The PDK used here is IHP SG13G2 with a modified .lib file: the timing, capacitance and power values were changed, while the .lef, .gds and wire RC files are unchanged. All results below are for the modified .lib, and differ from what the original PDK gives.

`src/rtl/lsu_mem_ctrl.sv`:
```
// lsu_mem_ctrl: load/store initiator for the shared word-wide data memory port.
// It takes one RV32 load/store at a time and issues word-aligned memory
// commands. Byte and halfword stores are done as read-modify-write, because
// the memory only accepts whole-word writes. Load data is lane-selected and
// then sign- or zero-extended. Misaligned, illegal and timed-out accesses
// are flagged. Each request ends with exactly one response pulse.
module lsu_mem_ctrl #(
  parameter logic [1:0] MEM_DISABLE   = 2'b00,
  parameter logic [1:0] MEM_READ_SEXT = 2'b01,
  parameter logic [1:0] MEM_READ_ZEXT = 2'b10,
  parameter logic [1:0] MEM_WRITE     = 2'b11,
  parameter int         TIMEOUT       = 8
) (
  input  logic        clk,
  input  logic        reset,
  input  logic        req_valid,
  output logic        req_ready,
  input  logic        req_we,
  input  logic [2:0]  req_funct3,
  input  logic [31:0] req_addr,
  input  logic [31:0] req_wdata,
  output logic        resp_valid,
  output logic [31:0] resp_rdata,
  output logic        resp_err,
  output logic        busy,
  output logic [1:0]  mem_op,
  output logic [31:0] mem_addr,
  output logic [31:0] mem_wdata,
  input  logic [31:0] mem_rdata,
  input  logic        mem_valid,
  input  logic        mem_ready
);

  localparam int            TW   = $clog2(TIMEOUT + 1);
  localparam logic [TW-1:0] TMAX = TW'(TIMEOUT - 1);

  typedef enum logic [2:0] {
    IDLE      = 3'd0,
    RD_ISSUE  = 3'd1,
    RD_WAIT   = 3'd2,
    RMW_ISSUE = 3'd3,
    RMW_WAIT  = 3'd4,
    WR_ISSUE  = 3'd5,
    RESP      = 3'd6
  } state_e;

  state_e        state_q, state_d;
  logic [TW-1:0] timer_q, timer_d;
  logic [2:0]    funct3_q, funct3_d;
  logic [1:0]    addr_lo_q, addr_lo_d;
  logic [15:0]   wdata_q, wdata_d;
  logic [1:0]    mem_op_q, mem_op_d;
  logic [31:0]   mem_addr_q, mem_addr_d;
  logic [31:0]   mem_wdata_q, mem_wdata_d;
  logic          resp_valid_q, resp_valid_d;
  logic [31:0]   resp_rdata_q, resp_rdata_d;
  logic          resp_err_q, resp_err_d;
  logic          illegal_s;
  logic          misaligned_s;

  // Pick the addressed lane from a little-endian word and extend it per funct3.
  function automatic logic [31:0] load_extract(input logic [2:0] f3,
                                               input logic [1:0] lo,
                                               input logic [31:0] w);
    logic [7:0]  b;
    logic [15:0] h;
    logic [31:0] r;
    case (lo)
      2'd0:    b = w[7:0];
      2'd1:    b = w[15:8];
      2'd2:    b = w[23:16];
      2'd3:    b = w[31:24];
      default: b = w[7:0];
    endcase
    h = lo[1] ? w[31:16] : w[15:0];
    case (f3)
      3'd0:    r = {{24{b[7]}}, b};
      3'd1:    r = {{16{h[15]}}, h};
      3'd2:    r = w;
      3'd4:    r = {24'h000000, b};
      3'd5:    r = {16'h0000, h};
      default: r = 32'h00000000;
    endcase
    return r;
  endfunction

  // Replace the addressed byte (SB) or halfword (SH) of the old word with store data.
  function automatic logic [31:0] store_merge(input logic [2:0] f3,
                                              input logic [1:0] lo,
                                              input logic [31:0] old,
                                              input logic [15:0] wd);
    logic [31:0] r;
    r = old;
    if (f3[1:0] == 2'd0) begin
      case (lo)
        2'd0:    r[7:0]   = wd[7:0];
        2'd1:    r[15:8]  = wd[7:0];
        2'd2:    r[23:16] = wd[7:0];
        2'd3:    r[31:24] = wd[7:0];
        default: r = old;
      endcase
    end else if (lo[1]) begin
      r[31:16] = wd;
    end else begin
      r[15:0] = wd;
    end
    return r;
  endfunction

  // Classify the incoming request: illegal funct3 first, then alignment.
  always_comb begin
    illegal_s    = 1'b0;
    misaligned_s = 1'b0;
    if (req_we) begin
      illegal_s = (req_funct3 > 3'd2);
    end else begin
      illegal_s = (req_funct3 == 3'd3) || (req_funct3 == 3'd6) || (req_funct3 == 3'd7);
    end
    if (req_funct3[1:0] == 2'd1) begin
      misaligned_s = req_addr[0];
    end else if (req_funct3[1:0] == 2'd2) begin
      misaligned_s = (req_addr[1:0] != 2'd0);
    end else begin
      misaligned_s = 1'b0;
    end
  end

  // Next-state logic, response capture and registered memory command.
  always_comb begin
    state_d      = state_q;
    timer_d      = '0;
    funct3_d     = funct3_q;
    addr_lo_d    = addr_lo_q;
    wdata_d      = wdata_q;
    mem_addr_d   = mem_addr_q;
    mem_wdata_d  = mem_wdata_q;
    resp_rdata_d = resp_rdata_q;
    resp_err_d   = resp_err_q;
    mem_op_d     = MEM_DISABLE;
    resp_valid_d = 1'b0;

    case (state_q)
      IDLE: begin
        if (req_valid && mem_ready) begin
          funct3_d  = req_funct3;
          addr_lo_d = req_addr[1:0];
          wdata_d   = req_wdata[15:0];
          if (illegal_s || misaligned_s) begin
            state_d      = RESP;
            resp_err_d   = 1'b1;
            resp_rdata_d = 32'h00000000;
          end else begin
            mem_addr_d = {req_addr[31:2], 2'b00};
            if (!req_we) begin
              state_d = RD_ISSUE;
            end else if (req_funct3 == 3'd2) begin
              state_d     = WR_ISSUE;
              mem_wdata_d = req_wdata;
            end else begin
              state_d = RMW_ISSUE;
            end
          end
        end else begin
          state_d = IDLE;
        end
      end
      RD_ISSUE: state_d = RD_WAIT;
      RD_WAIT: begin
        // A mem_valid arriving on the timeout cycle still wins.
        if (mem_valid) begin
          state_d      = RESP;
          resp_err_d   = 1'b0;
          resp_rdata_d = load_extract(funct3_q, addr_lo_q, mem_rdata);
        end else if (timer_q == TMAX) begin
          state_d      = RESP;
          resp_err_d   = 1'b1;
          resp_rdata_d = 32'h00000000;
        end else begin
          timer_d = timer_q + 1'b1;
        end
      end
      RMW_ISSUE: state_d = RMW_WAIT;
      RMW_WAIT: begin
        if (mem_valid) begin
          state_d     = WR_ISSUE;
          mem_wdata_d = store_merge(funct3_q, addr_lo_q, mem_rdata, wdata_q);
        end else if (timer_q == TMAX) begin
          state_d      = RESP;
          resp_err_d   = 1'b1;
          resp_rdata_d = 32'h00000000;
        end else begin
          timer_d = timer_q + 1'b1;
        end
      end
      WR_ISSUE: begin
        state_d      = RESP;
        resp_err_d   = 1'b0;
        resp_rdata_d = 32'h00000000;
      end
      RESP:    state_d = IDLE;
      default: state_d = IDLE;
    endcase

    // The command and response pulse are registered off the next state, so
    // each one is asserted for exactly the cycle spent in that state.
    case (state_d)
      RD_ISSUE:  mem_op_d = funct3_d[2] ? MEM_READ_ZEXT : MEM_READ_SEXT;
      RMW_ISSUE: mem_op_d = MEM_READ_ZEXT;
      WR_ISSUE:  mem_op_d = MEM_WRITE;
      default:   mem_op_d = MEM_DISABLE;
    endcase
    resp_valid_d = (state_d == RESP);
  end

  // State and output registers with synchronous reset.
  always_ff @(posedge clk) begin
    if (reset) begin
      state_q      <= IDLE;
      timer_q      <= '0;
      funct3_q     <= 3'd0;
      addr_lo_q    <= 2'd0;
      wdata_q      <= 16'h0000;
      mem_op_q     <= MEM_DISABLE;
      mem_addr_q   <= 32'h00000000;
      mem_wdata_q  <= 32'h00000000;
      resp_valid_q <= 1'b0;
      resp_rdata_q <= 32'h00000000;
      resp_err_q   <= 1'b0;
    end else begin
      state_q      <= state_d;
      timer_q      <= timer_d;
      funct3_q     <= funct3_d;
      addr_lo_q    <= addr_lo_d;
      wdata_q      <= wdata_d;
      mem_op_q     <= mem_op_d;
      mem_addr_q   <= mem_addr_d;
      mem_wdata_q  <= mem_wdata_d;
      resp_valid_q <= resp_valid_d;
      resp_rdata_q <= resp_rdata_d;
      resp_err_q   <= resp_err_d;
    end
  end

  assign req_ready  = (state_q == IDLE) && mem_ready;
  assign busy       = (state_q != IDLE);
  assign mem_op     = mem_op_q;
  assign mem_addr   = mem_addr_q;
  assign mem_wdata  = mem_wdata_q;
  assign resp_valid = resp_valid_q;
  assign resp_rdata = resp_rdata_q;
  assign resp_err   = resp_err_q;

endmodule

```
`config.mk`:
```
export PLATFORM = ihp-sg13g2
export DESIGN_NAME = lsu_mem_ctrl
export DESIGN_NICKNAME = d
export VERILOG_FILES = /design/src/rtl/lsu_mem_ctrl.sv
export SDC_FILE = /design/constraint.sdc
export NUM_CORES = 1
export LEC_CHECK = 0
export BUFFER_PORTS_ARGS = -buffer_cell sg13g2_buf_4
export CAP_MARGIN = 0
export CORE_MARGIN = 18
export CORE_UTILIZATION = 33
export DETAILED_ROUTE_END_ITERATION = 10
export LIB_FILES = /design/modified/sg13g2_stdcell_typ_1p20V_25C.lib
export REMOVE_ABC_BUFFERS = 1
export SETUP_SLACK_MARGIN = 0.2
export SLEW_MARGIN = 20
export SYNTH_ARGS = -nofsm -noshare
export SYNTH_HDL_FRONTEND = slang
export SYNTH_SLANG_ARGS = --single-unit
```
`constraint.sdc`:
```
create_clock -name clk -period 0.92 [get_ports clk]
set_input_delay 0.092 -clock clk [delete_from_list [all_inputs] [get_ports clk]]
set_output_delay 0.092 -clock clk [all_outputs]
set_load 0.02 [all_outputs]
```
`ihp-sg13g2_excerpts/config.mk`:
```
# From ihp-sg13g2/config.mk (excerpt)
# The design's config.mk overrides what is set with ?=.
export DONT_USE_CELLS += \
sg13g2_lgcp_1 \
sg13g2_sighold \
sg13g2_slgcp_1 \
sg13g2_dfrbp_2
export CORE_MARGIN ?= 17.5
export PLACE_DENSITY ?= 0.65
export MIN_ROUTING_LAYER    ?= Metal2
export MAX_ROUTING_LAYER    ?= Metal5
```
`ihp-sg13g2_excerpts/tech.lef`:
```
# From ihp-sg13g2/lef/sg13g2_tech.lef (excerpt)
LAYER Metal2
  TYPE ROUTING ;
  DIRECTION VERTICAL ;
  PITCH 0.48 ;
  WIDTH 0.20 ;
END Metal2
LAYER Metal3
  TYPE ROUTING ;
  DIRECTION HORIZONTAL ;
  PITCH 0.42 ;
  WIDTH 0.20 ;
END Metal3
LAYER Metal4
  TYPE ROUTING ;
  DIRECTION VERTICAL ;
  PITCH 0.48 ;
  WIDTH 0.20 ;
END Metal4
LAYER Metal5
  TYPE ROUTING ;
  DIRECTION HORIZONTAL ;
  PITCH 0.42 ;
  WIDTH 0.20 ;
END Metal5
# From ihp-sg13g2/lef/sg13g2_stdcell.lef (excerpt)
SITE CoreSite
  CLASS CORE ;
  SIZE 0.48 BY 3.78 ;
END CoreSite
```
`ihp-sg13g2_excerpts/setRC.tcl`:
```
# From ihp-sg13g2/setRC.tcl (excerpt)
# kohm/um and pF/um, for estimates until the routed wires are extracted.
set_layer_rc -layer Metal2 -resistance 2.53519E-03 -capacitance 1.69121E-04
set_layer_rc -layer Metal3 -resistance 1.54329E-03 -capacitance 1.82832E-04
set_layer_rc -layer Metal4 -resistance 6.31424E-04 -capacitance 1.66454E-04
set_layer_rc -layer Metal5 -resistance 6.84051E-04 -capacitance 8.57431E-05
set_wire_rc -signal -resistance 2.07259E-03 -capacitance 1.73072E-04
set_wire_rc -clock -resistance 2.48603E-03 -capacitance 1.44812E-04
```
`ihp-sg13g2_excerpts/modified/cells.lib`:
```
/* Modified .lib (not the original IHP SG13G2 values) */
/* Excerpt of the modified library that the flow read. It holds, for a selection of cell families,
   the type with the most instances after synthesis of run 1. Some cells of the worst setup path
   after synthesis of run 1 are included. Delay tables are given for some arcs of that path, cut to
   the rows and columns near its slews and loads. Where several tables fit an arc's edges, the
   slowest sets its delay; tables that set no delay on this path are left out. The other tables are
   samples, cut to their first index points. Everything else is left out. */
/* /design/modified/sg13g2_stdcell_typ_1p20V_25C.lib (modified) */
library (sg13g2_stdcell_typ_1p20V_25C) {
  delay_model : table_lookup;
  capacitive_load_unit (1,pf);
  leakage_power_unit : "1pW";
  time_unit : "1ns";
  voltage_unit : "1V";
  input_threshold_pct_fall : 50;
  input_threshold_pct_rise : 50;
  nom_voltage : 1.2;
  output_threshold_pct_fall : 50;
  output_threshold_pct_rise : 50;
  slew_lower_threshold_pct_fall : 20;
  slew_lower_threshold_pct_rise : 20;
  slew_upper_threshold_pct_fall : 80;
  slew_upper_threshold_pct_rise : 80;
  power_lut_template (POWER_7x7ds1) {
    variable_1 : input_transition_time;
    variable_2 : total_output_net_capacitance;
  }
  lu_table_template (TIMING_DELAY_7x7ds1) {
    variable_1 : input_net_transition;
    variable_2 : total_output_net_capacitance;
  }
  power_lut_template (passive_POWER_7x1ds1) {
    variable_1 : input_transition_time;
  }
  cell (sg13g2_a21oi_1) {
    area : 9.072;
    cell_leakage_power : 143.096;
    pin (Y) {
      direction : "output";
      function : "!((A1*A2)+B1)";
      internal_power () {
        related_pin : "B1";
        rise_power (POWER_7x7ds1) {
          index_1 ("0.0186, 0.0966");
          index_2 ("0.001, 0.0234");
          values ( \
            "0.00169768, 0.0020364", \
            "0.00165268, 0.00184801" \
          );
        }
      }
    }
    pin (A1) {
      direction : "input";
      capacitance : 0.00343587;
      rise_capacitance : 0.00340395;
      fall_capacitance : 0.00346779;
    }
    pin (A2) {
      direction : "input";
      capacitance : 0.00347642;
      rise_capacitance : 0.00352923;
      fall_capacitance : 0.0034236;
    }
    pin (B1) {
      direction : "input";
      capacitance : 0.00328125;
      rise_capacitance : 0.00336163;
      fall_capacitance : 0.00320088;
    }
  }
  cell (sg13g2_a221oi_1) {
    area : 14.5152;
    pin (Y) {
      direction : "output";
      function : "!((A1*A2)+(B1*B2)+C1)";
      timing () {
        related_pin : "B1";
        timing_sense : negative_unate;
        timing_type : combinational;
        when : "(A1 * !A2 * B2 * !C1)";
        cell_fall (TIMING_DELAY_7x7ds1) {
          index_1 ("0.0186, 0.0966");
          index_2 ("0.001, 0.0234");
          values ( \
            "0.0287902, 0.0885421", \
            "0.0486582, 0.115206" \
          );
        }
      }
    }
    pin (A1) {
      direction : "input";
      capacitance : 0.00338187;
      rise_capacitance : 0.00335302;
      fall_capacitance : 0.00341071;
    }
    pin (A2) {
      direction : "input";
      capacitance : 0.00342282;
      rise_capacitance : 0.00347787;
      fall_capacitance : 0.00336778;
    }
    pin (B1) {
      direction : "input";
      capacitance : 0.00333396;
      rise_capacitance : 0.00332448;
      fall_capacitance : 0.00334345;
    }
    pin (B2) {
      direction : "input";
      capacitance : 0.00344347;
      rise_capacitance : 0.00351718;
      fall_capacitance : 0.00336977;
    }
    pin (C1) {
      direction : "input";
      capacitance : 0.00325573;
      rise_capacitance : 0.00334404;
      fall_capacitance : 0.00316741;
    }
  }
  cell (sg13g2_and2_1) {
    area : 9.072;
    cell_leakage_power : 194.03;
    pin (X) {
      direction : "output";
      function : "(A*B)";
      timing () {
        related_pin : "A";
        timing_sense : positive_unate;
        timing_type : combinational;
        cell_rise (TIMING_DELAY_7x7ds1) {
          index_1 ("0.0186, 0.0966");
          index_2 ("0.001, 0.0234, 0.039");
          values ( \
            "0.0457453, 0.0932066, 0.123362", \
            "0.0679562, 0.116089, 0.146192" \
          );
        }
      }
    }
    pin (A) {
      direction : "input";
      capacitance : 0.00236458;
      rise_capacitance : 0.00236626;
      fall_capacitance : 0.00236289;
    }
    pin (B) {
      direction : "input";
      capacitance : 0.00235859;
      rise_capacitance : 0.00240823;
      fall_capacitance : 0.00230895;
    }
  }
  cell (sg13g2_buf_1) {
    area : 7.2576;
    cell_leakage_power : 115.833;
    pin (X) {
      direction : "output";
      function : "A";
    }
    pin (A) {
      direction : "input";
      capacitance : 0.00221812;
      rise_capacitance : 0.00224688;
      fall_capacitance : 0.00218937;
    }
  }
  cell (sg13g2_buf_4) {
    area : 14.5152;
    pin (X) {
      direction : "output";
      function : "A";
      timing () {
        related_pin : "A";
        timing_sense : positive_unate;
        timing_type : combinational;
        cell_fall (TIMING_DELAY_7x7ds1) {
          index_1 ("0.0186, 0.0966, 0.174");
          index_2 ("0.001, 0.0936, 0.156");
          values ( \
            "0.051829, 0.105116, 0.134509", \
            "0.0828714, 0.136996, 0.166519", \
            "0.103356, 0.159211, 0.188708" \
          );
        }
      }
    }
    pin (A) {
      direction : "input";
      capacitance : 0.00362811;
      rise_capacitance : 0.00378202;
      fall_capacitance : 0.00347421;
    }
  }
  cell (sg13g2_dfrbpq_1) {
    area : 48.9888;
    cell_leakage_power : 464.57;
    pin (Q) {
      direction : "output";
      function : "IQ";
      timing () {
        related_pin : "CLK";
        timing_sense : non_unate;
        timing_type : rising_edge;
        cell_fall (TIMING_DELAY_7x7ds1) {
          index_1 ("0.0186, 0.0966, 0.174");
          index_2 ("0.001, 0.0234, 0.039");
          values ( \
            "0.0941138, 0.127562, 0.148676", \
            "0.117055, 0.15058, 0.171778", \
            "0.132478, 0.165985, 0.18716" \
          );
        }
      }
    }
    pin (CLK) {
      direction : "input";
      capacitance : 0.00224344;
      rise_capacitance : 0.00240517;
      fall_capacitance : 0.00205475;
      internal_power () {
        rise_power (passive_POWER_7x1ds1) {
          index_1 ("0.0186, 0.0966");
          values ( \
            "0.0143608, 0.0138587" \
          );
        }
      }
    }
    pin (D) {
      direction : "input";
      capacitance : 0.00114989;
      rise_capacitance : 0.00114172;
      fall_capacitance : 0.00115807;
    }
    pin (RESET_B) {
      direction : "input";
      capacitance : 0.00412019;
      rise_capacitance : 0.00412824;
      fall_capacitance : 0.00411349;
    }
    ff (IQ,IQN) {
      clear : "RESET_B'";
      clocked_on : "CLK";
      next_state : "D";
    }
  }
  cell (sg13g2_inv_1) {
    area : 5.4432;
    cell_leakage_power : 72.4537;
    pin (Y) {
      direction : "output";
      function : "!(A)";
      timing () {
        related_pin : "A";
        timing_sense : negative_unate;
        timing_type : combinational;
        cell_rise (TIMING_DELAY_7x7ds1) {
          index_1 ("0.0186, 0.0966, 0.174");
          index_2 ("0.001, 0.0234");
          values ( \
            "0.0176856, 0.0730113", \
            "0.0342567, 0.109546", \
            "0.042535, 0.138486" \
          );
        }
      }
    }
    pin (A) {
      direction : "input";
      capacitance : 0.00235131;
      rise_capacitance : 0.00239374;
      fall_capacitance : 0.00230888;
    }
  }
  cell (sg13g2_mux2_1) {
    area : 18.144;
    cell_leakage_power : 275.9;
    pin (X) {
      direction : "output";
      function : "(!S*A0)+(S*A1)";
      timing () {
        related_pin : "A0";
        timing_sense : positive_unate;
        timing_type : combinational;
        cell_rise (TIMING_DELAY_7x7ds1) {
          index_1 ("0.0186, 0.0966");
          index_2 ("0.001, 0.0234, 0.039");
          values ( \
            "0.0738744, 0.139909, 0.181417", \
            "0.107082, 0.173428, 0.215026" \
          );
        }
      }
    }
    pin (A0) {
      direction : "input";
      capacitance : 0.00208541;
      rise_capacitance : 0.00211726;
      fall_capacitance : 0.00205356;
    }
    pin (A1) {
      direction : "input";
      capacitance : 0.00216346;
      rise_capacitance : 0.00219518;
      fall_capacitance : 0.00213174;
    }
    pin (S) {
      direction : "input";
      capacitance : 0.00378773;
      rise_capacitance : 0.00382244;
      fall_capacitance : 0.00375302;
    }
  }
  cell (sg13g2_nand2_1) {
    area : 7.2576;
    cell_leakage_power : 58.4968;
    pin (Y) {
      direction : "output";
      function : "!(A*B)";
      timing () {
        related_pin : "A";
        timing_sense : negative_unate;
        timing_type : combinational;
        cell_rise (TIMING_DELAY_7x7ds1) {
          index_1 ("0.0186, 0.0966");
          index_2 ("0.001, 0.0234, 0.039");
          values ( \
            "0.0147667, 0.0564592, 0.0845624", \
            "0.0284086, 0.0841834, 0.113289" \
          );
        }
      }
      internal_power () {
        related_pin : "B";
        rise_power (POWER_7x7ds1) {
          index_1 ("0.0186, 0.0966, 0.174");
          index_2 ("0.001, 0.0234, 0.039");
          values ( \
            "0.00143861, 0.00154742, 0.00152922", \
            "0.00132611, 0.00144703, 0.00145086", \
            "0.0014119, 0.00140155, 0.00142892" \
          );
        }
      }
    }
    pin (A) {
      direction : "input";
      capacitance : 0.00274163;
      rise_capacitance : 0.00278126;
      fall_capacitance : 0.00270201;
    }
    pin (B) {
      direction : "input";
      capacitance : 0.00282921;
      rise_capacitance : 0.00294123;
      fall_capacitance : 0.00271719;
    }
  }
  cell (sg13g2_nor2_1) {
    area : 7.2576;
    cell_leakage_power : 57.2172;
    pin (Y) {
      direction : "output";
      function : "!(A+B)";
    }
    pin (A) {
      direction : "input";
      capacitance : 0.00316231;
      rise_capacitance : 0.00313267;
      fall_capacitance : 0.00319195;
    }
    pin (B) {
      direction : "input";
      capacitance : 0.00303582;
      rise_capacitance : 0.00311248;
      fall_capacitance : 0.00295915;
    }
  }
  cell (sg13g2_nor2b_2) {
    area : 12.7008;
    pin (Y) {
      direction : "output";
      function : "!(A+!B_N)";
      timing () {
        related_pin : "B_N";
        timing_sense : positive_unate;
        timing_type : combinational;
        cell_fall (TIMING_DELAY_7x7ds1) {
          index_1 ("0.0186, 0.0966");
          index_2 ("0.001, 0.0468");
          values ( \
            "0.0511362, 0.0947372", \
            "0.0779932, 0.12236" \
          );
        }
      }
    }
    pin (A) {
      direction : "input";
      capacitance : 0.00589852;
      rise_capacitance : 0.0060611;
      fall_capacitance : 0.00573594;
    }
    pin (B_N) {
      direction : "input";
      capacitance : 0.00278769;
      rise_capacitance : 0.00283402;
      fall_capacitance : 0.00274136;
    }
  }
  cell (sg13g2_o21ai_1) {
    area : 9.072;
    cell_leakage_power : 140.57;
    pin (Y) {
      direction : "output";
      function : "!((A1+A2)*B1)";
      timing () {
        related_pin : "A1";
        timing_sense : negative_unate;
        timing_type : combinational;
        cell_rise (TIMING_DELAY_7x7ds1) {
          index_1 ("0.0186, 0.0966, 0.174");
          index_2 ("0.001, 0.0234");
          values ( \
            "0.0414417, 0.138649", \
            "0.0591159, 0.15874", \
            "0.0706081, 0.175934" \
          );
        }
      }
    }
    pin (A1) {
      direction : "input";
      capacitance : 0.00269724;
      rise_capacitance : 0.00277134;
      fall_capacitance : 0.00262314;
    }
    pin (A2) {
      direction : "input";
      capacitance : 0.00267248;
      rise_capacitance : 0.00282203;
      fall_capacitance : 0.00252293;
    }
    pin (B1) {
      direction : "input";
      capacitance : 0.0025677;
      rise_capacitance : 0.0026397;
      fall_capacitance : 0.00249571;
    }
  }
  cell (sg13g2_or2_1) {
    area : 9.072;
    cell_leakage_power : 144.768;
    pin (X) {
      direction : "output";
      function : "(A+B)";
    }
    pin (A) {
      direction : "input";
      capacitance : 0.00207375;
      rise_capacitance : 0.00206581;
      fall_capacitance : 0.00208168;
    }
    pin (B) {
      direction : "input";
      capacitance : 0.00192958;
      rise_capacitance : 0.00197313;
      fall_capacitance : 0.00188603;
    }
  }
  cell (sg13g2_or3_1) {
    area : 12.7008;
    pin (X) {
      direction : "output";
      function : "(A+B+C)";
      timing () {
        related_pin : "A";
        timing_sense : positive_unate;
        timing_type : combinational;
        cell_fall (TIMING_DELAY_7x7ds1) {
          index_1 ("0.0186, 0.0966, 0.174");
          index_2 ("0.001, 0.0234");
          values ( \
            "0.0731308, 0.11435", \
            "0.0879852, 0.12929", \
            "0.0983549, 0.14031" \
          );
        }
      }
    }
    pin (A) {
      direction : "input";
      capacitance : 0.00217915;
      rise_capacitance : 0.00218804;
      fall_capacitance : 0.00217027;
    }
    pin (B) {
      direction : "input";
      capacitance : 0.00212321;
      rise_capacitance : 0.00215408;
      fall_capacitance : 0.00209234;
    }
    pin (C) {
      direction : "input";
      capacitance : 0.00201859;
      rise_capacitance : 0.00209949;
      fall_capacitance : 0.0019377;
    }
  }
  cell (sg13g2_tiehi) {
    area : 7.2576;
    cell_leakage_power : 51.0982;
    pin (L_HI) {
      direction : "output";
      function : "1";
    }
  }
  cell (sg13g2_xnor2_1) {
    area : 14.5152;
    cell_leakage_power : 247.354;
    pin (Y) {
      direction : "output";
      function : "!(A^B)";
      timing () {
        related_pin : "A";
        timing_sense : non_unate;
        timing_type : combinational;
        cell_rise (TIMING_DELAY_7x7ds1) {
          index_1 ("0.0186, 0.0966, 0.174");
          index_2 ("0.001, 0.0234, 0.039");
          values ( \
            "0.0266541, 0.0913434, 0.13541", \
            "0.0401495, 0.107106, 0.151351", \
            "0.0485331, 0.12072, 0.165347" \
          );
        }
      }
    }
    pin (A) {
      direction : "input";
      capacitance : 0.00550935;
      rise_capacitance : 0.00554188;
      fall_capacitance : 0.00547683;
    }
    pin (B) {
      direction : "input";
      capacitance : 0.00498654;
      rise_capacitance : 0.00500742;
      fall_capacitance : 0.00496567;
    }
  }
}
```
# results with the modified .lib
# After elaboration in Yosys (flattened, before gate mapping)
# Cells that the tools add are included.
# word_totals
wordCells	108
reg_bits	126
# classes
n_reduce_logical	19
add_sub_neg	1
n_eq_ne	30
magnitude_cmp	1
bitwise_logic	2
muxes	43
# op_table
op	count
2-to-1 mux 32 bit	11
one-hot mux 32 bit (5 select lines)	1
one-hot mux 32 bit (4 select lines)	1
one-hot mux 32 bit (2 select lines)	1
2-to-1 mux 16 bit	3
2-to-1 mux 8 bit	4
one-hot mux 8 bit (4 select lines)	1
2-to-1 mux 3 bit	9
== test 3 bit (second input constant)	8
== test 3 x 2 -> 1 bit (second input constant)	6
one-hot mux 3 bit (6 select lines)	1
inequality test 2 bit (second input constant)	7
== test 3 x 1 -> 1 bit (second input constant)	3
2-to-1 mux 1 bit	8
== test 2 bit (second input constant)	3
logical NOT 3 bit	2
one-hot mux 2 bit (3 select lines)	1
AND reduction 6 bit	1
adder 4 x 1 -> 4 bit (second input constant)	1
== test 2 x 1 -> 1 bit (second input constant)	2
== test 4 x 3 -> 1 bit (second input constant)	1
logical NOT 2 bit	2
one-hot mux 1 bit (4 select lines)	1
AND reduction 4 bit	1
12 further kinds	17

# Longest topological paths before layout
# Gate-level depths: netlist of run 1.
# logic_depth
word_depth	10
mapped_depth	11
ltp_nobuf	6

# Worst setup path after synthesis of run 1
# Ideal clock, no wire load.
# synth_path
path_kind	reg2reg
from	register state_q[0]
to	register resp_rdata_q[10] (netlist: resp_rdata[10])
setup_ns	0.071
t_required_ns	0.849
arrival_time_ns	0.845
setup_slack_ns	0.004
path_stages_with_launch	12
cell_sequence	dfrbpq_1 > buf_8 > or3_1 > buf_4 > nor4_2 > a221oi_1 > buf_4 > a21o_1 > buf_4 > nor2b_2 > buf_8 > a21o_1
# synth_between
elab_chain_len	3
word_cells_on_any_way	10
# synth_rtl
element	line_no	rtl
start: declaration	47	state_e state_q, state_d;
start signal: assignment	230	state_q <= state_d;
== test 3 bit (tied with other cells)	142	case (state_q)
nonzero test 4 bit (no source line) or inequality test 2 bit (tied branches)	--	
AND reduction 4 bit (no source line)	--	
end signal: assignment	239	resp_rdata_q <= resp_rdata_d;
end: declaration	56	logic [31:0] resp_rdata_q, resp_rdata_d;
# Several ways; a longest one is shown, not always the timed one.
# A chain may end at the register's enable or synchronous reset.

# Worst setup path in the final report of run 1
# layout_path
from	register state_q[2]
to	output port req_ready
# layout_between
elab_chain_len	2
# layout_rtl
element	line_no	rtl
logical NOT 3 bit	244	assign req_ready = (state_q == IDLE) && mem_ready;
logical AND 1 bit	244	
end: declaration	17	output logic req_ready,
# No other way between the ends.

# Use of the excerpt's cells after synthesis of run 1
# synth_cell_usage
cell_type	count	total_area_um2
nand2_1	162	1175.7
dfrbpq_1	126	6172.6
a21oi_1	118	1070.5
mux2_1	59	1070.5
nor2_1	51	370.1
buf_1	43	312.1
a221oi_1	19	275.8
or2_1	18	163.3
buf_4	15	217.7
and2_1	6	54.4
o21ai_1	4	36.3
inv_1	4	21.8
nor2b_2	2	25.4
or3_1	2	25.4
xnor2_1	1	14.5
tiehi	1	7.3
other types (16)	157	1697.0
total	788	12710.4

# Slew, load and delay along the worst setup path after synthesis of run 1
# Ideal clock, no wire load.
# synth_launch
path_kind	reg2reg
launch_clock_arrival_ns	0.0000
# synth_arcs
cell_type	pins	edge_in_out	input_transition_ns	fanout	load_pF	arc_delay_ns
dfrbpq_1	CLK to Q	rise to fall	0.0000	1	0.0082	0.0995
buf_8	A to X	fall to fall	0.0215	9	0.0236	0.0601
or3_1	A to X	fall to fall	0.0203	1	0.0035	0.0780
buf_4	A to X	fall to fall	0.0196	4	0.0344	0.0715
nor4_2	C to Y	fall to rise	0.0338	2	0.0063	0.0935
a221oi_1	B1 to Y	rise to fall	0.0861	1	0.0035	0.0532
buf_4	A to X	fall to fall	0.0485	6	0.0212	0.0754
a21o_1	B1 to X	fall to fall	0.0265	1	0.0035	0.0634
buf_4	A to X	fall to fall	0.0184	7	0.0236	0.0647
nor2b_2	B_N to Y	fall to fall	0.0272	1	0.0082	0.0610
buf_8	A to X	fall to fall	0.0225	8	0.0252	0.0610
a21o_1	A2 to X	fall to fall	0.0209	1	0.0012	0.0642
# synth_capture
arrival_time_ns	0.8454
t_required_ns	0.8495
setup_slack_ns	0.0041

# results with the modified .lib
==> flow_metrics.tcl, run 1 <==
set metrics [dict create \
    fin_skew_ns 0.0221 \
    p_per_area_mw_per_mm2 918 \
    swShare 0.173 \
    endpoint_kind "output pin" \
    synth_ff_type "dfrbpq_1" \
    htreeDepth 5 \
    n_antenna_cell 0 \
    via_count 7312 \
    rsz0062_at_grt "yes" \
    setup_viol 0 \
    p_leak_uw 1.13 \
    slew_headroom 0.923 \
    post-route-period-util 0.988 \
    violations "fanout limit" \
    wl_per_cell_um 29.3 \
    drv_cap 0 \
    rr_endpoint "wdata_q[10]" \
    dp_hpwl_um 29000 \
    ys_seq_area_frac 0.486 \
    setup_tns_ns 0 \
    first_pass_iters 4 \
    synth.distinct_cells 32 \
    grt_max_degree 17 \
    syn_to_final_growth_pct 69.8 \
    globalplace.congestion 0.587 \
    fin_crit_ns 0.909 \
    die_area_mm2 0.0539 \
    path_max_fanout 3 \
    netlist.area_leader.share 0.486 \
    hold_depth 4 \
    crit_arrival_ns 0.82 \
    ant_nets 0 \
    ys_seq_elements 126 \
    drt_wl_total_um 39000 \
    core_area_mm2 0.0378 \
    run_status "finished, violations left" \
    ioPinCount 207 \
    route.detailed.drc 0 \
    cts.clk_slew.worst_paths_ns 0.02 \
    power_frac_clock 0.342 \
    via_per_inst 5.50 \
    dieHeight_um 232 \
    fill_cells 1960 \
    tap_cells 0 \
    synthCells 788 \
    critPathCapture "req_ready" \
    crit_path_start_kind "flop" \
    ys_warn_count 1 \
    synthTopCellsByArea "dfrbpq_1 49%, nand2_1 9.3%, a21oi_1 8.4%" \
    hold_ws_ns 0.00725 \
    multi_input_area_mm2 0.00614 \
    worstPathRequired_ns 0.83 \
    reg2regPathDepth 12 \
    clockBufferDepth 3 \
    cts_sinks 126 \
    avgSynthCellArea_um2 16.1 \
    row_count 51 \
    peakVddDrop_mv 33.7 \
    die_x_um 232 \
    max_slew.worst_pin.slew_ns 0.194 \
    cts_made_buffers 49 \
    grt_pass1_wl_um 57400 \
    power.internal_uw 16400 \
    grt.overflow.total 0 \
    grt_pass1_vias 7845 \
    seq_area_mm2 0.00618 \
    fin_nets 1435 \
    hold_violations 0 \
    max_freq_ghz 1.10 \
    io_buffers 204 \
    drtIter0Drc 435 \
    r2r-start "state_q[2]" \
    start_util 0.337 \
    synth_area_mm2 0.0127 \
    r2r_slack_ns 0.03 \
    seq_power_share 0.517 \
    drv_fanout 1 \
    holdCritStartpoint "mem_rdata[14]" \
    net-switching-power_uw 3430 \
    cts_tree "done" \
    hold_class "in -> reg" \
    fin_util 0.572 \
    yosysTopAreaCell "dfrbpq_1" \
    worstSetupPathType "reg -> out" \
    grt_use_total 0.0936 \
    cp-startpoint "state_q[2]" \
    antenna_found_initial 0 \
    clk_latency_ns 0.31 \
    drive_gt1_frac 0.335 \
    power_frac_comb 0.141 \
    cts-root-buf "buf_8" \
    maxSlewViolCount 0 \
]
==> synthesized netlist by cell type, drive strengths merged, types with 6 or more instances <==
cell,number
nand2,162
dfrbpq,126
a21oi,119
buf,79
mux2,59
nor2,51
a22oi,33
a21o,28
nor2b,25
nor3,24
a221oi,19
or2,18
nand2b,10
nand3,9
and2,6
==> per-stage QoR <==
step	setup slack, ns	power [µW]	area, µm²	std cells
2_1_floorplan	-0.440	11200	12800	835
3_3_place_gp	-0.0180	12300	16900	1151
3_5_place_dp	-0.0675	12300	16900	1151
4_1_cts	0.0278	19700	21100	1318
5_1_grt	-0.0700	20400	21600	1330
6_report	0.0109	19800	21600	1330
==> power groups by stage <==
| stage | clock (µW) | sequential (µW) | combinational, µW |
|---|---|---|---|
| final | 6780 | 10200 | 2800 |
| after global routing | 7130 | 10300 | 3010 |
| after CTS | 6840 | 10200 | 2640 |
| after detailed placement | 0 | 10300 | 2010 |
| after global placement | 0 | 10300 | 1990 |
| after floorplan | 0 | 10400 | 833 |
==> worst max-delay path: stages (launching register included) <==
cell	delay [ns]
dfrbpq_2	0.11
or3_1	0.09
buf_1	0.06
buf_2	0.06
buf_2	0.06
nor2_2	0.07
buf_8	0.08
==> layer usage <==
layer | track usage | wire (µm) | share of wire
Metal5 | 0 | 0 | 0
Metal4 | 0.00129 | 961 | 0.025
Metal3 | 0.154 | 17700 | 0.45
Metal2 | 0.227 | 20400 | 0.52
==> registers in the layout, summed over array words and instances, names as in the netlist <==
register	count
mem_wdata	32
resp_rdata	32
mem_addr	30
wdata_q	16
timer_q	4
funct3_q	3
state_q	3
addr_lo_q	2
mem_op	2
resp_err	1
resp_valid	1
==> placed cells by master, fill, tap and decap left out, types with 32 or more instances in the layout <==
master / instances
nand2_2: 55
a21oi_1: 98
nand2_1: 107
nor2_1: 41
buf_4: 208
buf_8: 70
dfrbpq_1: 123
a22oi_1: 33
mux2_1: 58
dlygate4sd3_1: 88
tiehi: 126
buf_16: 32
buf_1: 67
==> repair_timing <==
action / 4_1_cts / 5_1_grt
endpoints found under the setup margin: 115 / 124
hold buffers: 85 / 3
cloned: 0 / 0
endpoints found under the hold margin: 97 / 3
resized for setup: 163 / 48
setup buffers: 31 / 9
pin swaps: 79 / 31
==> cell families (layout without fill, tap and decap cells) <==
logic type / count (synthesis) / in the layout / synth area share
AO/OA/AOI/OAI: 203 / 203 / 0.166
multiplexers: 59 / 59 / 0.0842
XOR/XNOR: 2 / 2 / 0.00228
buffers and inverters: 83 / 499 / 0.0630
flip-flops: 126 / 126 / 0.486
AND/OR/NAND/NOR: 313 / 313 / 0.198
other: 2 / 128 / 0.00114
==> layout make-up <==
type,instances,area share
sequential,126,0.286
inverter,4,0.00101
clock inverter,2,0.000504
tie,128,0.0430
multi-input combinational,577,0.285
timing repair buffer,444,0.315
clock buffer,49,0.0697
==> worst min-delay path by stage <==
stage	endpoint	slack, ns
global route	resp_rdata[14]	-0.02
finish	resp_rdata[14]	0.007
detailed placement	timer_q[3]	0.17
global placement	timer_q[0]	0.17
CTS	resp_rdata[31]	0.004
floorplan	addr_lo_q[0]	0.12
(Power assumes the default switching activity.)
==> inputs of run 2 (changes only) <==
--- a/config.mk
+++ b/config.mk
@@ -5,11 +5,13 @@
 export SDC_FILE = /design/constraint.sdc
 export NUM_CORES = 1
 export LEC_CHECK = 0
-export BUFFER_PORTS_ARGS = -buffer_cell sg13g2_buf_4
+export ABC_AREA = 1
 export CAP_MARGIN = 0
 export CORE_MARGIN = 18
 export CORE_UTILIZATION = 33
+export CTS_CLUSTER_SIZE = 5
 export DETAILED_ROUTE_END_ITERATION = 10
+export DONT_BUFFER_PORTS = 1
 export LIB_FILES = /design/modified/sg13g2_stdcell_typ_1p20V_25C.lib
 export REMOVE_ABC_BUFFERS = 1
 export SETUP_SLACK_MARGIN = 0.2
# results with the modified .lib
==> run 2 against run 1 <==
Effect of this change: the run ends with hold timing, fanout limit, setup timing unresolved; final cell count increased by 3.8%; cell area decreased by 5.4%; non-clock buffer count decreased by 162; wire length increased by 5.7%; flip-flop and latch count unchanged; worst setup slack got worse by 0.14 ns; hold slack got worse by 0.015 ns; critical endpoint is now mem_wdata[6].
==> flow_metrics.tcl, run 2 <==
set metrics [dict create \
    run_status "finished, violations left" \
    violations "hold timing, fanout limit, setup timing" \
    io_buffers 0 \
    fin_nets 1485 \
    route.detailed.drc 0 \
    dieHeight_um 236 \
    fin_crit_ns 1.05 \
    setup_viol 70 \
    path_max_fanout 5 \
    drt_wl_total_um 41200 \
    netlist.area_leader.share 0.468 \
    dp_hpwl_um 28500 \
    crit_arrival_ns 1.29 \
    fin_cells 1380 \
    core_area_mm2 0.0392 \
    slew_headroom 0.899 \
    fin_skew_ns 0.0375 \
    maxSlewViolCount 0 \
    hold_class "in -> reg" \
    yosys-top-cells-count "213 x o21ai_1, 156 x nand2_1, 146 x inv_1, 136 x a21oi_1, 126 x dfrbpq_1" \
    yosysMostFrequentCell "o21ai_1" \
    die_x_um 236 \
    clockBufferDepth 3 \
    start_util 0.337 \
    synth.distinct_cells 24 \
    critPathMaxStageDelay_ns 0.11 \
    final_area_mm2 0.0204 \
    crit_path_start_kind "flop" \
    p_leak_uw 1.24 \
    hold_violations 1 \
    avgSynthCellArea_um2 13.3 \
    antenna_found_initial 0 \
    synthTopCellsByArea "dfrbpq_1 47%, o21ai_1 15%, a21oi_1 9.4%" \
    syn_to_final_growth_pct 54.9 \
    drive_gt1_frac 0.192 \
    synth_ff_type "dfrbpq_1" \
    ys_warn_count 1 \
    rsz0062_at_grt "yes" \
    cts_tree "done" \
    grt.overflow.total 0 \
    cts-root-buf "buf_8" \
    wl_per_cell_um 29.9 \
    worstPathRequired_ns 1.16 \
    p_per_area_mw_per_mm2 1020 \
    globalplace.congestion 0.580 \
    endpoint_kind "flop" \
    layout_setup_ws_ns -0.126 \
    n_antenna_cell 0 \
    fill_cells 2153 \
    ant_nets 0 \
    cts.clk_slew.worst_paths_ns 0.02 \
    hold_ws_ns -0.00764 \
    first_pass_iters 5 \
    row_count 52 \
    final_common_cell "o21ai_1" \
    ys_seq_elements 126 \
    synth_area_mm2 0.0132 \
    htreeDepth 5 \
    cts_made_buffers 49 \
    dpl_worst_slack_ns -0.0585 \
    grt_pass1_vias 7438 \
    placed_cells 1171 \
    clk_latency_ns 0.31 \
    grt_max_degree 41 \
    die_area_mm2 0.0556 \
    drv_fanout 2 \
    drv_cap 0 \
    max_slew.worst_pin.slew_ns 0.252 \
    critPathMostFrequentCell "buf_1" \
    mostFrequentLayoutCells "213 x o21ai_1, 144 x inv_1, 126 x tiehi" \
    via_count 8012 \
    cts_sinks 126 \
    ioPinCount 207 \
    worstSetupPathType "reg -> reg" \
    tap_cells 0 \
    yosysTopAreaCell "dfrbpq_1" \
    drtIter0Drc 499 \
    peakVddDrop_mv 15.8 \
    slowest_stage "dfrbpq_2" \
    max_freq_ghz 0.956 \
    place_area_mm2 0.0146 \
    ys_seq_area_frac 0.468 \
    grt_use_total 0.0893 \
    via_per_inst 5.81 \
    critical_path.top_delay_family "buffers and inverters" \
    path_buf_inv 8 \
    synthCells 993 \
    grt_pass1_wl_um 55100 \
    crit_chain "nor2_2, buf_1, buf_1, nand2_2, inv_4, nand2_2, o21ai_1, nand3_1, buf_8, buf_1, nor2_2, buf_8, buf_1, buf_1, nand2_1, nor2b_2" \
    power_uw 20900 \
    post-route-period-util 1.14 \
]
-- run 2: worst min-delay path: cells and delay by family --
family / cells / cell delay [ns]
AOI/OAI and AO/OA: 2 / 0.06
buffers and inverters: 1 / 0.10
-- run 2: cells by family after synthesis --
group,count (synthesis),synth area share
other cells,2,0.00110
compound gates,362,0.251
flops,126,0.468
buf+inv,219,0.109
simple gates,284,0.170
-- run 2: metrics by stage --
step	util	TNS, ns
global placement	0.372	-0.672
CTS	0.465	0
finish	0.521	-3.94
detailed placement	0.373	-1.02
global route	0.521	-2.11
floorplan	-	-88.78
-- run 2: layout make-up --
| type | instances | area [µm²] | share of cell area |
|---|---|---|---|
| Sequential cell | 126 | 6180 | 0.303 |
| Multi-Input combinational cell | 646 | 5960 | 0.292 |
| Timing Repair Buffer | 282 | 5000 | 0.245 |
| Clock buffer | 49 | 1500 | 0.0737 |
| Tie cell | 128 | 929 | 0.0455 |
| Inverter | 147 | 816 | 0.0400 |
| Clock inverter | 2 | 10.9 | 0.000533 |
-- run 2: layer usage --
layer,GRT usage,routed length (µm),up-vias
Metal1,-,-,3991
Metal2,0.220,21300,3671
Metal3,0.145,17700,342
Metal4,0,2140,8
Metal5,0,51,-
-- run 2: worst paths after layout --
path,from,end,slack [ns],cells after the start
hold reg to reg,timer_q[0],timer_q[0],0.16,1
hold / removal,reset,wdata_q[5],-0.008,3
setup reg to reg,state_q[0],mem_wdata[6],-0.13,16
setup / recovery,state_q[0],mem_wdata[6],-0.13,16
-- run 2: report_power, final --
part	total (µW)	internal [µW]	switching [µW]
logic	3430	1750	1670
registers	10600	10300	337
clock network	6820	4790	2030
-- run 2: repair_timing --
action                                 4_1_cts  5_1_grt
pin swaps                                   14       39
hold buffers                                82       23
setup endpoints to repair                  109      110
setup buffers                               17       36
endpoints found under the hold margin      125       46
gates resized for setup                    105      176
==> inputs of run 3 (changes only) <==
--- a/config.mk
+++ b/config.mk
@@ -8,7 +8,7 @@
 export ABC_AREA = 1
 export CAP_MARGIN = 0
 export CORE_MARGIN = 18
-export CORE_UTILIZATION = 33
+export CORE_UTILIZATION = 42
 export CTS_CLUSTER_SIZE = 5
 export DETAILED_ROUTE_END_ITERATION = 10
 export DONT_BUFFER_PORTS = 1
# results with the modified .lib
==> run 3 against run 2 <==
Effect of this change: the run still ends with hold timing, fanout limit, setup timing unresolved; critical path depth down 4; global-route usage up 2.1 points; critical path type unchanged; wire length down 5.1%; power down 1.5%.
==> flow_metrics.tcl, run 3 (same netlist as run 2, synthesis figures left out) <==
set metrics [dict create \
    run_status "finished, violations left" \
    violations "hold timing, fanout limit, setup timing" \
    worstSetupPathType "reg -> reg" \
    final_common_cell "o21ai_1" \
    hold_violations 42 \
    ant_nets 0 \
    grt_max_degree 41 \
    dp_hpwl_um 27600 \
    grt.overflow.total 0 \
    drt-metal2-wl_um 20500 \
    drv_cap 0 \
    worstPathRequired_ns 1.14 \
    n_antenna_cell 0 \
    syn_to_final_growth_pct 49.7 \
    clk_latency_ns 0.30 \
    placed_cells 1168 \
    layout_setup_ws_ns -0.0682 \
    crit_arrival_ns 1.21 \
    start_util 0.429 \
    dieHeight_um 213 \
    endpoint_kind "flop" \
    final_area_mm2 0.0197 \
    max_freq_ghz 1.01 \
    tap_cells 0 \
    cp-startpoint "state_q[0]" \
    power_uw 20600 \
    drtIter0Drc 483 \
    r2r-start "state_q[0]" \
    critPathCapture "mem_wdata[24]" \
    rr_endpoint "mem_wdata[24]" \
    grt_use_total 0.111 \
    core_area_mm2 0.0307 \
    hold_class "in -> reg" \
    globalplace.congestion 0.557 \
    clockBufferDepth 3 \
    drive_gt1_frac 0.182 \
    cts_tree "done" \
    fin_nets 1447 \
    setup_tns_ns -2.06 \
    via_count 7701 \
    drt_wl_total_um 39100 \
    die_x_um 213 \
    cts_sinks 126 \
    cts.clk_slew.worst_paths_ns 0.02 \
    peakVddDrop_mv 10.9 \
    antenna_found_initial 0 \
    first_pass_iters 5 \
    mostFrequentLayoutCells "213 x o21ai_1, 146 x inv_1, 126 x tiehi" \
    route.detailed.drc 0 \
    grt_pass1_wl_um 56200 \
    max_slew.worst_pin.slew_ns 0.254 \
    place_area_mm2 0.0146 \
    p_leak_uw 0.805 \
    drv_fanout 1 \
    path_max_fanout 8 \
    cts_made_buffers 49 \
    setup_viol 66 \
    post-route-period-util 1.07 \
    fin_cells 1342 \
    grt_pass1_vias 7852 \
    wl_metal3_um 17400 \
    htreeDepth 5 \
    io_buffers 0 \
    row_count 46 \
    wl_metal4_um 1300 \
    cts-root-buf "buf_8" \
    slew_headroom 0.899 \
    hold_ws_ns -0.154 \
    wl_per_cell_um 29.2 \
    r2r_slack_ns -0.07 \
    ioPinCount 207 \
    maxSlewViolCount 0 \
    die_area_mm2 0.0454 \
    reg2regPathDepth 12 \
    fin_skew_ns 0.00701 \
    rsz0062_at_grt "yes" \
    via_per_inst 5.74 \
    crit_path_start_kind "flop" \
    p_per_area_mw_per_mm2 1040 \
    fin_crit_ns 0.988 \
]
run 3: area by class of cell:
cell class	instances	area, µm²
Clock buffer	49	1500
Tie cell	128	929
Sequential cell	126	6180
Timing Repair Buffer	244	4310
Fill cell	1505	11000
Clock inverter	2	10.9
Multi-Input combinational cell	646	5980
Inverter	147	813
run 3: timing repair:
item / in CTS / in global routing
pin swaps: 19 / 35
hold buffers: 84 / 2
hold endpoints to repair: 124 / 44
setup buffers: 30 / 7
setup endpoints to repair: 117 / 123
resized for setup: 162 / 82
run 3: worst min path at each step:
stage                     startpoint        endpoint  slack, ns  cells after the start
after floorplan                reset   resp_rdata[0]       0.12                      1
after global placement    timer_q[0]      timer_q[0]       0.15                      1
after detailed placement  timer_q[0]      timer_q[0]       0.16                      1
after CTS                      reset  resp_rdata[26]      -0.15                      1
after global routing           reset      state_q[2]      -0.13                      1
final                          reset  resp_rdata[26]      -0.15                      1
run 3: per-layer routing:
| layer | GRT usage | share of wire | vias to the layer above |
|---|---|---|---|
| Metal3 | 0.180 | 0.44 | 200 |
| Metal2 | 0.271 | 0.52 | 3585 |
| Metal1 | - | - | 3916 |
| Metal5 | 0 | 0 | - |
| Metal4 | 0.00234 | 0.033 | 0 |
run 3: worst max-delay path, stage by stage (launching register included):
cell      delay, ns
dfrbpq_2       0.11
nor2_2         0.06
nand3_1        0.08
nor2b_2        0.10
nand2_1        0.08
nand2b_1       0.05
nor2_2         0.03
buf_8          0.07
buf_8          0.06
buf_16         0.06
buf_16         0.06
o21ai_1        0.07
nor2b_1        0.08
run 3: stage by stage:
step,utilization,worst slack [ns]
2_1_floorplan,-,-1.21
3_3_place_gp,0.476,0.0268
3_5_place_dp,0.476,-0.0267
4_1_cts,0.618,0.0299
5_1_grt,0.642,-0.116
6_report,0.642,-0.0682
run 3: report_power, final:
group	internal, µW	total (µW)	switching (µW)
combinational	1550	3150	1600
sequential	10300	10600	325
clock	4780	6810	2030
total	16600	20600	3950
